### src/rtl/gnss_pkg.sv
// Shared definitions for the multi-tap GNSS correlator channel.
// Holds the default channel dimensions, the config register map and the
// control/code-config bit positions used by the bank and its testbench.
package gnss_pkg;

  // Default channel dimensions
  localparam int unsigned DEF_NTAPS      = 3;
  localparam int unsigned DEF_INTEG_BITS = 18;
  localparam int unsigned DEF_CODE_BITS  = 13;
  localparam int unsigned DEF_NCO_BITS   = 32;

  // Config register map
  typedef enum logic [1:0] {
    CFG_LO   = 2'd0,
    CFG_CG   = 2'd1,
    CFG_CODE = 2'd2,
    CFG_CTRL = 2'd3
  } cfg_addr_e;

  // Control register bit positions
  localparam int unsigned PAUSE   = 0;
  localparam int unsigned CLR_OVR = 1;

  // BOC enable bit inside the code config word
  localparam int unsigned BOC_BIT = 16;

endpackage

### src/rtl/gnss_iq_acc.sv
// One correlator tap: wipes the 1-bit sample with the tap's code chip and the
// quadrature LO, then integrates +/-1 per cycle into signed I and Q sums.
// Ports:
//   clk, rst_n        clock, asynchronous active-low reset
//   sample            1-bit IF sample
//   tap               code chip seen by this tap
//   lo_i, lo_q        quadrature square-wave LO
//   dump              restart the sums at this cycle's contribution
//   acc_i, acc_q      running I/Q integrals (two's complement, wrapping)
module gnss_iq_acc
  import gnss_pkg::*;
#(
  parameter int unsigned INTEG_BITS = DEF_INTEG_BITS
) (
  input  logic                  clk,
  input  logic                  rst_n,
  input  logic                  sample,
  input  logic                  tap,
  input  logic                  lo_i,
  input  logic                  lo_q,
  input  logic                  dump,
  output logic [INTEG_BITS-1:0] acc_i,
  output logic [INTEG_BITS-1:0] acc_q
);

  logic                  d_i;
  logic                  d_q;
  logic [INTEG_BITS-1:0] step_i;
  logic [INTEG_BITS-1:0] step_q;

  // Mixer: XOR of sample, chip and LO maps to -1 when set, +1 when clear
  always_comb begin
    d_i    = sample ^ tap ^ lo_i;
    d_q    = sample ^ tap ^ lo_q;
    step_i = d_i ? {INTEG_BITS{1'b1}} : INTEG_BITS'(1);
    step_q = d_q ? {INTEG_BITS{1'b1}} : INTEG_BITS'(1);
  end

  // Integrate-and-dump; a dump keeps the current cycle's contribution
  always_ff @(posedge clk or negedge rst_n) begin
    if (!rst_n) begin
      acc_i <= '0;
      acc_q <= '0;
    end else if (dump) begin
      acc_i <= step_i;
      acc_q <= step_q;
    end else begin
      acc_i <= acc_i + step_i;
      acc_q <= acc_q + step_q;
    end
  end

endmodule

### src/rtl/gnss_corr_bank.sv
// Multi-tap GNSS correlator channel: carrier NCO with quadrature square-wave
// LO, code NCO pacing an external code generator, a half-chip-spaced code
// delay line, NTAPS I/Q integrate-and-dump taps and an epoch-latched serial
// readout shadow.
// Ports:
//   clk, rst_n        clock, asynchronous active-low reset
//   sample            1-bit IF sample
//   cfg_we/addr/data  config write (0 lo_rate, 1 cg_rate, 2 code config, 3 ctrl)
//   cg_resume         restarts a paused code NCO
//   code_chip         current chip from the external code generator
//   code_rd           advance request to the code generator (combinational)
//   nchip             current chip index
//   epoch             one-cycle pulse after the code wraps
//   dump_rdy          shadow holds an unread dump
//   overrun           sticky: a dump was overwritten unread
//   shift, sout       serial readout strobe and data (shadow MSB)
module gnss_corr_bank
  import gnss_pkg::*;
#(
  parameter int unsigned NTAPS      = DEF_NTAPS,
  parameter int unsigned INTEG_BITS = DEF_INTEG_BITS,
  parameter int unsigned CODE_BITS  = DEF_CODE_BITS,
  parameter int unsigned NCO_BITS   = DEF_NCO_BITS
) (
  input  logic                 clk,
  input  logic                 rst_n,
  input  logic                 sample,
  input  logic                 cfg_we,
  input  logic [1:0]           cfg_addr,
  input  logic [31:0]          cfg_data,
  input  logic                 cg_resume,
  input  logic                 code_chip,
  output logic                 code_rd,
  output logic [CODE_BITS-1:0] nchip,
  output logic                 epoch,
  output logic                 dump_rdy,
  output logic                 overrun,
  input  logic                 shift,
  output logic                 sout
);

  localparam int unsigned SH_W = 2 * NTAPS * INTEG_BITS;

  // Configuration state
  logic [NCO_BITS-1:0]  lo_rate;
  logic [NCO_BITS-1:0]  cg_rate;
  logic [CODE_BITS-1:0] code_len;
  logic                 boc;
  logic                 cg_en;

  // NCOs, delay line and readout state
  logic [NCO_BITS-1:0]  lo_phase;
  logic [NCO_BITS-1:0]  cg_phase;
  logic [NTAPS-1:0]     taps;
  logic [SH_W-1:0]      shadow;
  logic [SH_W-1:0]      dump_word;

  // Combinational decode
  logic                 wr_lo;
  logic                 wr_cg;
  logic                 wr_code;
  logic                 wr_ctrl;
  logic [NCO_BITS:0]    cg_sum;
  logic                 half_carry;
  logic                 full_tick;
  logic                 half_tick;
  logic                 chip_wrap;
  logic                 delay_in;
  logic                 lo_i;
  logic                 lo_q;

  // Config write decode
  always_comb begin
    wr_lo   = cfg_we && (cfg_addr == CFG_LO);
    wr_cg   = cfg_we && (cfg_addr == CFG_CG);
    wr_code = cfg_we && (cfg_addr == CFG_CODE);
    wr_ctrl = cfg_we && (cfg_addr == CFG_CTRL);
  end

  // Code NCO ticks: carry out of the MSB is a full chip, carry into the MSB
  // (recovered from the sum bit) is a half chip; full ticks count as half too
  always_comb begin
    cg_sum     = {1'b0, cg_phase} + {1'b0, cg_rate};
    half_carry = cg_sum[NCO_BITS-1] ^ cg_phase[NCO_BITS-1] ^ cg_rate[NCO_BITS-1];
    full_tick  = cg_en & cg_sum[NCO_BITS];
    half_tick  = cg_en & (half_carry | cg_sum[NCO_BITS]);
    chip_wrap  = (nchip >= code_len);
    delay_in   = code_chip ^ (boc & cg_phase[NCO_BITS-1]);
    lo_i       = lo_phase[NCO_BITS-1];
    lo_q       = lo_phase[NCO_BITS-1] ^ lo_phase[NCO_BITS-2];
  end

  assign code_rd = full_tick;
  assign sout    = shadow[SH_W-1];

  // Config registers
  always_ff @(posedge clk or negedge rst_n) begin
    if (!rst_n) begin
      lo_rate  <= '0;
      cg_rate  <= '0;
      code_len <= '0;
      boc      <= 1'b0;
    end else begin
      if (wr_lo) lo_rate <= cfg_data[NCO_BITS-1:0];
      if (wr_cg) cg_rate <= cfg_data[NCO_BITS-1:0];
      if (wr_code) begin
        code_len <= cfg_data[CODE_BITS-1:0];
        boc      <= cfg_data[BOC_BIT];
      end
    end
  end

  // Code NCO enable: a pause write wins over a simultaneous resume
  always_ff @(posedge clk or negedge rst_n) begin
    if (!rst_n) begin
      cg_en <= 1'b1;
    end else if (wr_ctrl && cfg_data[PAUSE]) begin
      cg_en <= 1'b0;
    end else if (!cg_en && cg_resume) begin
      cg_en <= 1'b1;
    end
  end

  // Carrier NCO runs freely; code NCO holds while paused
  always_ff @(posedge clk or negedge rst_n) begin
    if (!rst_n) begin
      lo_phase <= '0;
      cg_phase <= '0;
    end else begin
      lo_phase <= lo_phase + lo_rate;
      if (cg_en) cg_phase <= cg_sum[NCO_BITS-1:0];
    end
  end

  // Chip counter; >= lets a shortened code wrap on the next tick
  always_ff @(posedge clk or negedge rst_n) begin
    if (!rst_n) begin
      nchip <= '0;
      epoch <= 1'b0;
    end else begin
      epoch <= full_tick & chip_wrap;
      if (full_tick) begin
        if (chip_wrap) nchip <= '0;
        else           nchip <= nchip + CODE_BITS'(1);
      end
    end
  end

  // Half-chip delay line, tap 0 holds the newest (earliest) chip
  always_ff @(posedge clk or negedge rst_n) begin
    if (!rst_n) begin
      taps <= '0;
    end else if (half_tick) begin
      taps <= {taps[NTAPS-2:0], delay_in};
    end
  end

  // Per-tap mixers and accumulators, packed MSB-first as I0,Q0,I1,Q1,...
  for (genvar k = 0; k < NTAPS; k++) begin : g_tap
    logic [INTEG_BITS-1:0] acc_i;
    logic [INTEG_BITS-1:0] acc_q;

    gnss_iq_acc #(
      .INTEG_BITS (INTEG_BITS)
    ) u_acc (
      .clk    (clk),
      .rst_n  (rst_n),
      .sample (sample),
      .tap    (taps[k]),
      .lo_i   (lo_i),
      .lo_q   (lo_q),
      .dump   (epoch),
      .acc_i  (acc_i),
      .acc_q  (acc_q)
    );

    assign dump_word[SH_W-1-(2*k)*INTEG_BITS -: INTEG_BITS]   = acc_i;
    assign dump_word[SH_W-1-(2*k+1)*INTEG_BITS -: INTEG_BITS] = acc_q;
  end

  // Readout shadow: a load in the dump cycle takes priority over a shift
  always_ff @(posedge clk or negedge rst_n) begin
    if (!rst_n) begin
      shadow   <= '0;
      dump_rdy <= 1'b0;
    end else if (epoch) begin
      shadow   <= dump_word;
      dump_rdy <= 1'b1;
    end else if (shift) begin
      shadow   <= {shadow[SH_W-2:0], 1'b0};
      dump_rdy <= 1'b0;
    end
  end

  // Overrun: a fresh overwrite wins over a clear in the same cycle
  always_ff @(posedge clk or negedge rst_n) begin
    if (!rst_n) begin
      overrun <= 1'b0;
    end else if (epoch && dump_rdy) begin
      overrun <= 1'b1;
    end else if (wr_ctrl && cfg_data[CLR_OVR]) begin
      overrun <= 1'b0;
    end
  end

endmodule

### config.mk
export PLATFORM = asap7
export DESIGN_NAME = gnss_corr_bank
export DESIGN_NICKNAME = d
export VERILOG_FILES = /design/src/rtl/gnss_pkg.sv /design/src/rtl/gnss_iq_acc.sv /design/src/rtl/gnss_corr_bank.sv
export SDC_FILE = /design/constraint.sdc
export NUM_CORES = 1
export LEC_CHECK = 0
export BUFFER_PORTS_ARGS = -buffer_cell BUFx2_ASAP7_75t_R
export CORE_UTILIZATION = 55
export CORNER = BC
export DETAILED_ROUTE_END_ITERATION = 8
export HOLD_SLACK_MARGIN = 15.0
export PLACE_DENSITY = 0.74
export SYNTH_ARGS = -nofsm -noshare
export SYNTH_HDL_FRONTEND = slang
export SYNTH_SLANG_ARGS = --single-unit
### constraint.sdc
# times in ps, capacitances in fF
create_clock -name clk -period 520 [get_ports clk]
set_clock_uncertainty 15 [all_clocks]
set_input_delay 0 -clock clk [delete_from_list [all_inputs] [get_ports clk]]
set_output_delay 0 -clock clk [all_outputs]
set_load 3 [all_outputs]
==> results of run 1 <==
layer usage:
metal  GRT usage [%]  wire, um  up-vias  part of all wire, %
M3             24.71      4163     1659                   53
M7                 0         0        -                    0
M4             1.493       728      115                  9.3
M5             1.620       138        0                  1.8
M6                 0         0        0                    0
M2             26.70      2767    15890                   35
M1                 -         -    10560                    -
final cells by class:
class / count / area (um2)
multi-input combinational: 1959 / 216.1
clock inverter: 9 / 0.7290
tie: 378 / 16.53
timing repair buffer: 448 / 33.59
inverter: 333 / 14.73
tap: 246 / 7.173
clock buffer: 28 / 7.334
fill: 3443 / 263.5
sequential: 378 / 143.3
power by group through the flow:
stage | Clock [W] | Sequential, W | Combinational, W
detailed placement | 0 | 0.00249 | 0.00665
CTS | 0.000806 | 0.00246 | 0.00677
floorplan | 0 | 0.00220 | 0.00659
finish | 0.000800 | 0.00247 | 0.00680
global route | 0.000838 | 0.00251 | 0.00705
global placement | 0 | 0.00247 | 0.00657
cell families (layout without fill, tap and decap cells):
logic type               count (synthesis)  count (layout)  synth area share, %
other                                    1             378              0.01123
flip-flops                             378             378                36.80
buffers and inverters                  527             818                7.694
AND/OR/NAND/NOR                        853             853                20.02
XOR/XNOR                               294             294                12.15
adder cells (fa/ha/maj)                 83              83                2.947
AO/OA/AOI/OAI                          729             729                20.38
flip-flops by register name, summed over array words and instances, names as in the netlist, 3 cells and up:
signal	cells
g_tap.u_acc.acc_i	54
g_tap.u_acc.acc_q	54
shadow	108
nchip	13
lo_phase	32
taps	3
lo_rate	32
code_len	13
cg_rate	32
cg_phase	32
metrics by stage:
stage	area, um2	hold WS (ps)	cells
6_report	439.5	16.93	3779
3_5_place_dp	404.7	-2.728	3376
2_1_floorplan	405.9	-40.79	3242
3_3_place_gp	404.7	-0.4618	3376
5_1_grt	439.5	18.31	3779
4_1_cts	439.5	15.07	3779
Yosys cell counts, drive strengths merged:
cell type    n  share of area, %
MAJ         75               2.5
OAI21       41               1.2
AND5        17              0.51
AO31        11              0.66
FA           8              0.42
AND3        78               1.8
OR5         28              0.84
AO221       11              0.41
AO21       306               6.9
NOR3         1             0.041
INV        333               3.8
OA211      135               4.0
XOR2        84               3.5
XNOR2      210               8.7
NOR2       113               2.5
BUF        194               3.9
OR2         67               1.5
AO22        17              0.58
OR4         51               1.3
OAI22        6              0.22
TIEHI        1             0.011
AO222        1             0.045
NAND3        4              0.16
DFFASRHQN  378                37
OA31         7              0.39
AOI221       5              0.26
AO32         9              0.27
AND2       143               3.2
OA21       122               3.2
AOI21       27              0.81
AND4        58               1.5
AOI22        3              0.11
OA222        2             0.090
OA22        12              0.45
OR3         76               1.7
AOI211       8              0.36
NAND2      217               4.9
AO211        6              0.36
final timing paths:
kind,startpoint,to,cells after the start
worst max-delay path,lo_phase[31]$_DFF_PN0_,g_tap[0].u_acc.acc_i[12]$_DFF_PN0_,12
worst min-delay path,sample,g_tap[0].u_acc.acc_q[1]$_DFF_PN0_,8
worst max register to register,lo_phase[31]$_DFF_PN0_,g_tap[0].u_acc.acc_i[12]$_DFF_PN0_,12
worst min register to register,g_tap[2].u_acc.acc_q[0]$_DFF_PN0_,shadow[0]$_DFFE_PN0P_,1
max in group asynchronous,rst_n,cg_phase[21]$_DFFE_PN0P_,11
min in group asynchronous,rst_n,cg_en$_DFFE_PN1P_,10
worst max-delay path: cells and delay by family, from the launching register on:
family / cells / cell delay, ps
xor+xnor: 2 / 90
simple gates: 3 / 77
compound gates: 4 / 70
flops: 1 / 53
fa+ha+maj: 1 / 48
buf+inv: 2 / 46
placed cells by master (no fill, tap or decap), types with 11 or more instances in the layout:
master and instances:
BUFx2 424, DFFASRHQNx1 378, TIEHIx1 378, INVx1 327
AO21x1 305, NAND2x1 217, XNOR2x2 198, AND2x2 143
OA211x2 135, OA21x2 122, NOR2x1 113, XOR2x2 84
OR3x1 76, MAJx2 75, AND3x1 73, OR2x2 67
AND4x1 58, OR4x1 49, OAI21x1 41, OR5x1 28
AOI21x1 27, BUFx16f 18, BUFx3 18, AND5x1 17
AO22x1 14, OA22x2 12, XNOR2x1 12, AO31x2 11
AO221x1 11
==> impl_metrics.csv, run 1 <==
group,metric,value,unit
critical_path,cp-end-kind,"register",
global_routing,grt_use_total,11.24,%
critical_path,reg2reg_slack,82,ps
cts,cts_root_buffer,"BUFx8",
placement,dpl.hpwl,4883,um
die,core-area,703.0,um2
sta,timing.slew.headroom,10.80,%
sta,fin_crit_sh,84.17,%
critical_path,worstSetupPathType,"register to register",
sta,maxSlewViolCount,0,
power,intPower,0.006262,W
power,ir_drop,7465,uV
cts,htree_levels,1,
layout,area.growth.synth_to_final,12.87,%
cts,clk_latency,73,ps
layout,drive_gt1_share,38.66,%
routing,final_antenna_net_count,0,
cts,clock_path_buffers,3,
critical_path,critPathMaxStageDelay,54,ps
die,chipHeight,28.61,um
routing,wirelength,7798,um
global_routing,overflow,0,
cts,path_clk_slew,16,ps
power,p_total,0.01007,W
routing,drt_iter0_markers,708,
cts,cts_made_buffers,21,
sta,setup_tns,0,ps
worst_hold_path,hold_class,"input port to register",
routing,drc,0,
sta,fmax,2.285,GHz
layout,antenna_cells,0,
placement,gp_congestion,0.5712,
power,leakage,250.4,nW
layout,final_net_count,3568,
power,p_clk_share,7.9,%
run_status,status,"finished clean",
die,die_w,28.61,um
yosys,syn_inst,2865,
power,power_per_cell_area,22900,mW/mm2
sta,worst_slack,82.34,ps
cts,cts_hold_buffers,366,
sta,tightest_slew,285.4,ps
flow_run,cap_violations,0,
yosys,synth_cell_types,50,
die,initial_core_util,55.39,%
die,die_area,818.4,um2
routing,vias_per_cell,7.468,
sta,finalSetupViolations,0,
global_routing,grt_pass1_wl,12730,um
global_routing,grt_pass1_vias,26220,
sta,period_needed,437.7,ps
placement,portBuffers,58,
sta,grt_setup_unrepaired,"no",
critical_path,start_kind,"register",
die,rows,98,
layout,fin_util,62.52,%
die,pin_count,59,
global_routing,grt_max_degree,97,
critical_path,path_max_fanout,29,
cts,postCtsSetupBuffers,0,
routing,num_vias,28220,
power,seqPwrFrac,24.6,%
critical_path,cpMaxStageDelayCell,"XNOR2x2",
critical_path,cp.arrival,479,ps
yosys,postSynthAreaPerCell,0.1359,um2
power,p_sw_share,37.80,%
yosys,ys_warn_count,1,
power,comb_power_share,67.5,%
placement,pre_cts_ws,93.96,ps
routing,wire_per_inst,2.064,um
sta,hold_violations,0,
yosys,post_synth_instance_area,389.4,um2
yosys,yosysSeqAreaShare,36.80,%
power,power.switching,0.003805,W
cts,cts_tree,"done",
critical_path,path_cells,"XOR2x2 -> XNOR2x2 -> INVx1 -> BUFx3 -> FAx1 -> AND3x1 -> OA21x2 -> AO21x1 -> OR5x1 -> AND3x1 -> AO21x1 -> AOI221x1",
routing,firstDrtPassIters,4,
critical_path,required,561,ps
yosys,synth-seq-cells,378,
cts,cts_sinks,378,
(Power assumes the default switching activity.)
==> run 2, diff against run 1 <==
==> constraint.sdc (replaced) <==
# times in ps, capacitances in fF
create_clock -name clk -period 410 [get_ports clk]
set_clock_uncertainty 15 [all_clocks]
set_input_delay 0 -clock clk [delete_from_list [all_inputs] [get_ports clk]]
set_output_delay 0 -clock clk [all_outputs]
set_load 3 [all_outputs]
==> run 2 against run 1 <==
  * The run now ends with max-slew violations unresolved
  * Final cell count grew 0.50%
  * Global-route usage is essentially flat
  * Count of clock-buffer cells in the layout is the same
  * Hold slack gained 2.6 ps
  * Total power grew 28%
  * Setup slack lost 59 ps
  * Register-to-register slack lost 59 ps
  * Critical path type unchanged
  * Largest cell class unchanged
  * Largest power group unchanged
  * Highest routed layer unchanged
==> impl_metrics.csv, run 2 (synthesis gave the netlist of run 1 again) <==
group,metric,value,unit
sta,grt_setup_unrepaired,"no",
placement,gp_congestion,0.5721,
power,power.switching,0.004875,W
global_routing,gr-usage-m4,1.554,%
layout,final_common_cell,"BUFx2",
sta,timing.slew.headroom,-4.514,%
critical_path,reg2reg_slack,24,ps
cts,cts_made_buffers,22,
sta,worst_slack,23.53,ps
global_routing,grt_max_degree,127,
die,pin_count,59,
critical_path,cp.arrival,428,ps
critical_path,regToRegStartpoint,"lo_phase[31]$_DFF_PN0_",
layout,mostFrequentLayoutCells,"428 x BUFx2, 378 x DFFASRHQNx1, 378 x TIEHIx1",
routing,vias_per_cell,7.394,
cts,path_clk_slew,16,ps
worst_hold_path,min_to,"shadow[43]$_DFFE_PN0P_",
run_status,violations,"max-slew violations",
power,intPower,0.008007,W
critical_path,ff2ff_path_depth,12,
global_routing,m2_usage,25.79,%
global_routing,overflow,0,
global_routing,busiest_layer,"M2",
global_routing,grt_pass1_wl,12710,um
placement,portBuffers,58,
placement,pre_cts_ws,39.32,ps
sta,fin_crit_sh,94.26,%
cts,clock_path_buffers,3,
critical_path,cpMaxStageDelayCell,"DFFASRHQNx1",
run_status,status,"finished with violations",
routing,wirelength,7798,um
cts,htree_levels,1,
power,power_per_cell_area,29120,mW/mm2
critical_path,worstSetupPathType,"register to register",
routing,firstDrtPassIters,4,
sta,period_needed,386.5,ps
placement,place_area,405.7,um2
sta,setup_tns,0,ps
routing,wire_per_inst,2.053,um
worst_hold_path,holdPathStages,7,
routing,wl_m3,4202,um
critical_path,required,451,ps
layout,antenna_cells,0,
sta,tightest_slew,334.4,ps
sta,maxSlewViolCount,61,
sta,hold_violations,0,
layout,fin_area,442.3,um2
routing,drt_iter0_markers,859,
layout,final_net_count,3585,
power,ir_drop,12850,uV
critical_path,start_kind,"register",
power,comb_power_share,67.3,%
layout,area.growth.synth_to_final,13.58,%
die,die_w,28.61,um
global_routing,use_m3,25.17,%
layout,largest_reg_flops,108,
power,p_clk_share,8.4,%
sta,fmax,2.588,GHz
die,die_area,818.4,um2
cts,clk_latency,75,ps
layout,largestRegisters,"shadow x108, g_tap.u_acc.acc_i x54, g_tap.u_acc.acc_q x54",
layout,top_register,"shadow",
routing,m4_length,714,um
cts,cts_tree,"done",
worst_hold_path,hold_class,"input port to register",
power,leakage,252.5,nW
critical_path,path_cells,"XOR2x2 -> BUFx2 -> XNOR2x2 -> INVx1 -> FAx1 -> AND3x1 -> OA21x2 -> AO21x1 -> OR5x1 -> AND3x1 -> AO21x1 -> AOI221x1",
critical_path,critPathMaxStageDelay,53,ps
power,seqPwrFrac,24.4,%
routing,wl_m2,2728,um
global_routing,grt_pass1_vias,26270,
worst_hold_path,hold_start,"shift",
global_routing,grt_use_total,11.20,%
cts,cts_root_buffer,"BUFx8",
cts,cts_sinks,378,
die,rows,98,
power,p_sw_share,37.84,%
die,chipHeight,28.61,um
routing,num_vias,28080,
routing,final_antenna_net_count,0,
die,core-area,703.0,um2
layout,drive_gt1_share,38.99,%
critical_path,worstReg2RegEnd,"g_tap[0].u_acc.acc_i[12]$_DFF_PN0_",
placement,dpl.hpwl,4904,um
critical_path,cp-end-kind,"register",
routing,drc,0,
flow_run,cap_violations,0,
sta,finalSetupViolations,0,
critical_path,path_max_fanout,13,
die,initial_core_util,55.39,%
[run 2: cell types whose count changed in the layout (fill, tap and decap cells not counted), sizes merged]
cell     previous run  this run
BUF               476       492
INV               342       343
CKINVDC             0         2
[run 2: worst max-delay path by stage]
stage / from / endpoint / slack (ps) / cells past startpoint
global placement: lo_phase[31]$_DFF_PN0_ / g_tap[1].u_acc.acc_q[12]$_DFF_PN0_ / 41 / 13
CTS: cg_rate[0]$_DFFE_PN0P_ / code_rd / 23 / 11
floorplan: lo_phase[31]$_DFF_PN0_ / g_tap[1].u_acc.acc_q[12]$_DFF_PN0_ / 15 / 15
detailed placement: lo_phase[31]$_DFF_PN0_ / g_tap[1].u_acc.acc_q[12]$_DFF_PN0_ / 39 / 13
global route: lo_phase[31]$_DFF_PN0_ / g_tap[0].u_acc.acc_i[12]$_DFF_PN0_ / 14 / 12
finish: lo_phase[31]$_DFF_PN0_ / g_tap[0].u_acc.acc_i[12]$_DFF_PN0_ / 24 / 12
[run 2: metal layers]
metal	up-vias	share of wire (%)
M2	15720	35
M4	136	9.2
M1	10590	-
M5	0	1.9
M6	0	0
M7	-	0
M3	1633	54
[run 2: critical path, delay by kind of cell, from the launching register on]
| kind | cells | cell delay, ps |
|---|---|---|
| adder cells (fa/ha/maj) | 1 | 40 |
| AO/OA/AOI/OAI | 4 | 71 |
| AND/OR/NAND/NOR | 3 | 76 |
| flip-flops | 1 | 53 |
| buffers and inverters | 2 | 37 |
| XOR/XNOR | 2 | 72 |
[run 2: area by class of cell]
type                            instances  area [um2]
Inverter                              333       14.73
Tie cell                              378       16.53
Clock inverter                         12       1.531
Tap cell                              246       7.173
Multi-Input combinational cell       1959       216.1
Fill cell                            3470       260.7
Clock buffer                           28       7.771
Timing Repair Buffer                  464       35.14
Sequential cell                       378       143.3
[run 2: timing repair]
item | CTS | global route
setup buffers | 1 | 0
hold endpoints to repair | 557 | 2
hold buffers | 371 | 1
setup endpoints to repair | 1 | 0
[run 2: power by group through the flow]
stage | registers, W | logic (W) | clock network [W]
6_report | 0.00314 | 0.00867 | 0.00108
3_5_place_dp | 0.00315 | 0.00847 | 0
4_1_cts | 0.00312 | 0.00862 | 0.00109
3_3_place_gp | 0.00313 | 0.00837 | 0
5_1_grt | 0.00318 | 0.00898 | 0.00113
2_1_floorplan | 0.00279 | 0.00836 | 0
[run 2: metrics by stage]
step	util, %	cells	hold WS [ps]	power, W
after global placement	57.71	3385	-8.105	0.01151
after global routing	62.92	3798	18.76	0.01329
after CTS	62.91	3797	15.33	0.01283
final	62.92	3798	19.53	0.01288
after floorplan	-	3242	-40.79	0.01115
after detailed placement	57.71	3385	-8.833	0.01162
==> run 3, diff against run 2 <==
--- a/config.mk
+++ b/config.mk
@@ -11,6 +11,7 @@
 export DETAILED_ROUTE_END_ITERATION = 8
 export HOLD_SLACK_MARGIN = 15.0
 export PLACE_DENSITY = 0.74
+export SETUP_SLACK_MARGIN = 50.0
 export SYNTH_ARGS = -nofsm -noshare
 export SYNTH_HDL_FRONTEND = slang
 export SYNTH_SLANG_ARGS = --single-unit
==> run 3 against run 2 <==
  * The flow now finishes without violations
  * Hold slack better by 0.13 ps
  * Wire length down 0.24%
  * Global-route usage down 0.079 points
  * Total power up 0.60%
  * Combinational power up 1%
  * Largest cell class unchanged
==> impl_metrics.csv, run 3 (synthesis gave the netlist of run 1 again) <==
group,metric,value,unit
run_status,status,"finished clean",
critical_path,path_cells,"INVx1 -> FAx1 -> MAJx2 -> MAJx2 -> OR3x1 -> AO21x2 -> OA31x2 -> OA21x2 -> OA21x2 -> INVx5 -> BUFx6f",
sta,maxSlewViolCount,0,
routing,firstDrtPassIters,5,
power,leakage,255.0,nW
layout,fillers,3416,
critical_path,cp-end-kind,"output port",
worst_hold_path,holdPathStages,7,
critical_path,worstSetupPathType,"register to output port",
worst_hold_path,hold_start,"shift",
sta,finalSetupViolations,0,
worst_hold_path,min_to,"shadow[0]$_DFFE_PN0P_",
power,power_per_cell_area,29120,mW/mm2
sta,fin_crit_sh,85.65,%
layout,final_net_count,3615,
critical_path,critPathMaxStageDelay,44,ps
sta,period_needed,351.2,ps
placement,gp_congestion,0.5803,
cts,cts_sinks,378,
layout,drive_gt1_share,39.63,%
placement,dpl.hpwl,4833,um
die,core-area,703.0,um2
sta,setup_tns,0,ps
critical_path,regToRegStartpoint,"lo_phase[31]$_DFF_PN0_",
layout,antenna_cells,0,
sta,hold_violations,0,
die,rows,98,
routing,vias_per_cell,7.405,
layout,largest_reg_flops,108,
critical_path,reg2reg_slack,59,ps
critical_path,path_max_fanout,3,
cts,cts_root_buffer,"BUFx8",
cts,htree_levels,1,
power,ir_drop,8982,uV
layout,largestRegisters,"shadow x108, g_tap.u_acc.acc_i x54, g_tap.u_acc.acc_q x54",
placement,portBuffers,58,
cts,cts_made_buffers,21,
routing,wirelength,7779,um
die,die_w,28.61,um
routing,num_vias,28340,
sta,tightest_slew,224.2,ps
cts,clock_path_buffers,3,
die,die_area,818.4,um2
layout,mostFrequentLayoutCells,"434 x BUFx2, 378 x DFFASRHQNx1, 378 x TIEHIx1",
routing,drc,0,
routing,final_antenna_net_count,0,
layout,area.growth.synth_to_final,14.30,%
critical_path,ff2ff_path_depth,10,
die,chipHeight,28.61,um
cts,cts_tree,"done",
global_routing,grt_max_degree,87,
routing,drt_iter0_markers,734,
die,pin_count,59,
cts,path_clk_slew,15,ps
global_routing,grt_pass1_vias,25950,
sta,fmax,2.848,GHz
critical_path,start_kind,"register",
sta,worst_slack,58.84,ps
critical_path,cpMaxStageDelayCell,"DFFASRHQNx1",
sta,timing.slew.headroom,29.95,%
global_routing,grt_pass1_wl,12670,um
sta,grt_setup_unrepaired,"yes",
global_routing,overflow,0,
critical_path,worstReg2RegEnd,"g_tap[2].u_acc.acc_i[15]$_DFF_PN0_",
flow_run,cap_violations,0,
cts,clk_latency,73,ps
critical_path,required,395,ps
worst_hold_path,hold_class,"input port to register",
sta,hold_ws,19.66,ps
routing,wire_per_inst,2.033,um
layout,final_common_cell,"BUFx2",
placement,pre_cts_ws,26.86,ps
global_routing,grt_use_total,11.12,%
critical_path,cp.arrival,336,ps
die,initial_core_util,55.39,%
layout,top_register,"shadow",
[run 3: final cells by class]
cell class / count / area, um2 / area share, %
sequential: 378 / 143.3 / 32.19
tie: 378 / 16.53 / 3.715
clock inverter: 12 / 1.589 / 0.3570
multi-input combinational: 1960 / 216.4 / 48.62
tap: 246 / 7.173 / 1.612
clock buffer: 26 / 7.130 / 1.602
inverter: 333 / 14.80 / 3.325
timing repair buffer: 494 / 38.17 / 8.576
[run 3: worst max-delay path by stage]
stage	from	endpoint	slack, ps	cells after the start
2_1_floorplan	lo_phase[30]$_DFF_PN0_	g_tap[1].u_acc.acc_q[12]$_DFF_PN0_	34	15
3_3_place_gp	lo_phase[31]$_DFF_PN0_	g_tap[0].u_acc.acc_i[12]$_DFF_PN0_	30	11
3_5_place_dp	lo_phase[31]$_DFF_PN0_	g_tap[0].u_acc.acc_i[12]$_DFF_PN0_	27	11
4_1_cts	cg_rate[0]$_DFFE_PN0P_	code_rd	48	11
5_1_grt	cg_rate[0]$_DFFE_PN0P_	code_rd	46	11
6_report	cg_rate[1]$_DFFE_PN0P_	code_rd	59	11
[run 3: layer usage]
metal | wire length, um | global-route usage, % | up-vias | share of wire [%]
M3 | 4147 | 24.44 | 1712 | 53
M7 | 0 | 0 | - | 0
M1 | - | - | 10650 | -
M6 | 0 | 0 | 0 | 0
M2 | 2789 | 26.44 | 15860 | 36
M5 | 145 | 1.490 | 0 | 1.9
M4 | 696 | 1.568 | 121 | 8.9
[run 3: through the flow]
step | power, W | cells | util (%) | area (um2)
after global placement | 0.01151 | 3384 | 57.71 | 405.7
after CTS | 0.01282 | 3814 | 63.11 | 443.6
after floorplan | 0.01123 | 3242 | - | 406.5
after global routing | 0.01337 | 3827 | 63.32 | 445.1
after detailed placement | 0.01162 | 3384 | 57.71 | 405.7
final | 0.01296 | 3827 | 63.32 | 445.1
[run 3: power breakdown]
group,leakage [nW],internal [W],switching [W]
clock network,7.98,0.000510,0.000523
registers,45.5,0.00228,0.000847
logic,202,0.00527,0.00353
[run 3: critical path: cells and delay by family, from the launching register on]
family	cells	cell delay, ps
AO/OA/AOI/OAI	4	85
adder cells (fa/ha/maj)	3	71
flip-flops	1	44
buffers and inverters	3	35
AND/OR/NAND/NOR	1	22
[run 3: what timing repair did]
item,in CTS,in global routing
hold buffers,379,0
endpoints found under the hold margin,523,0
endpoints found under the setup margin,20,24
pin swaps,4,13
setup buffers,12,12
cloned,1,1
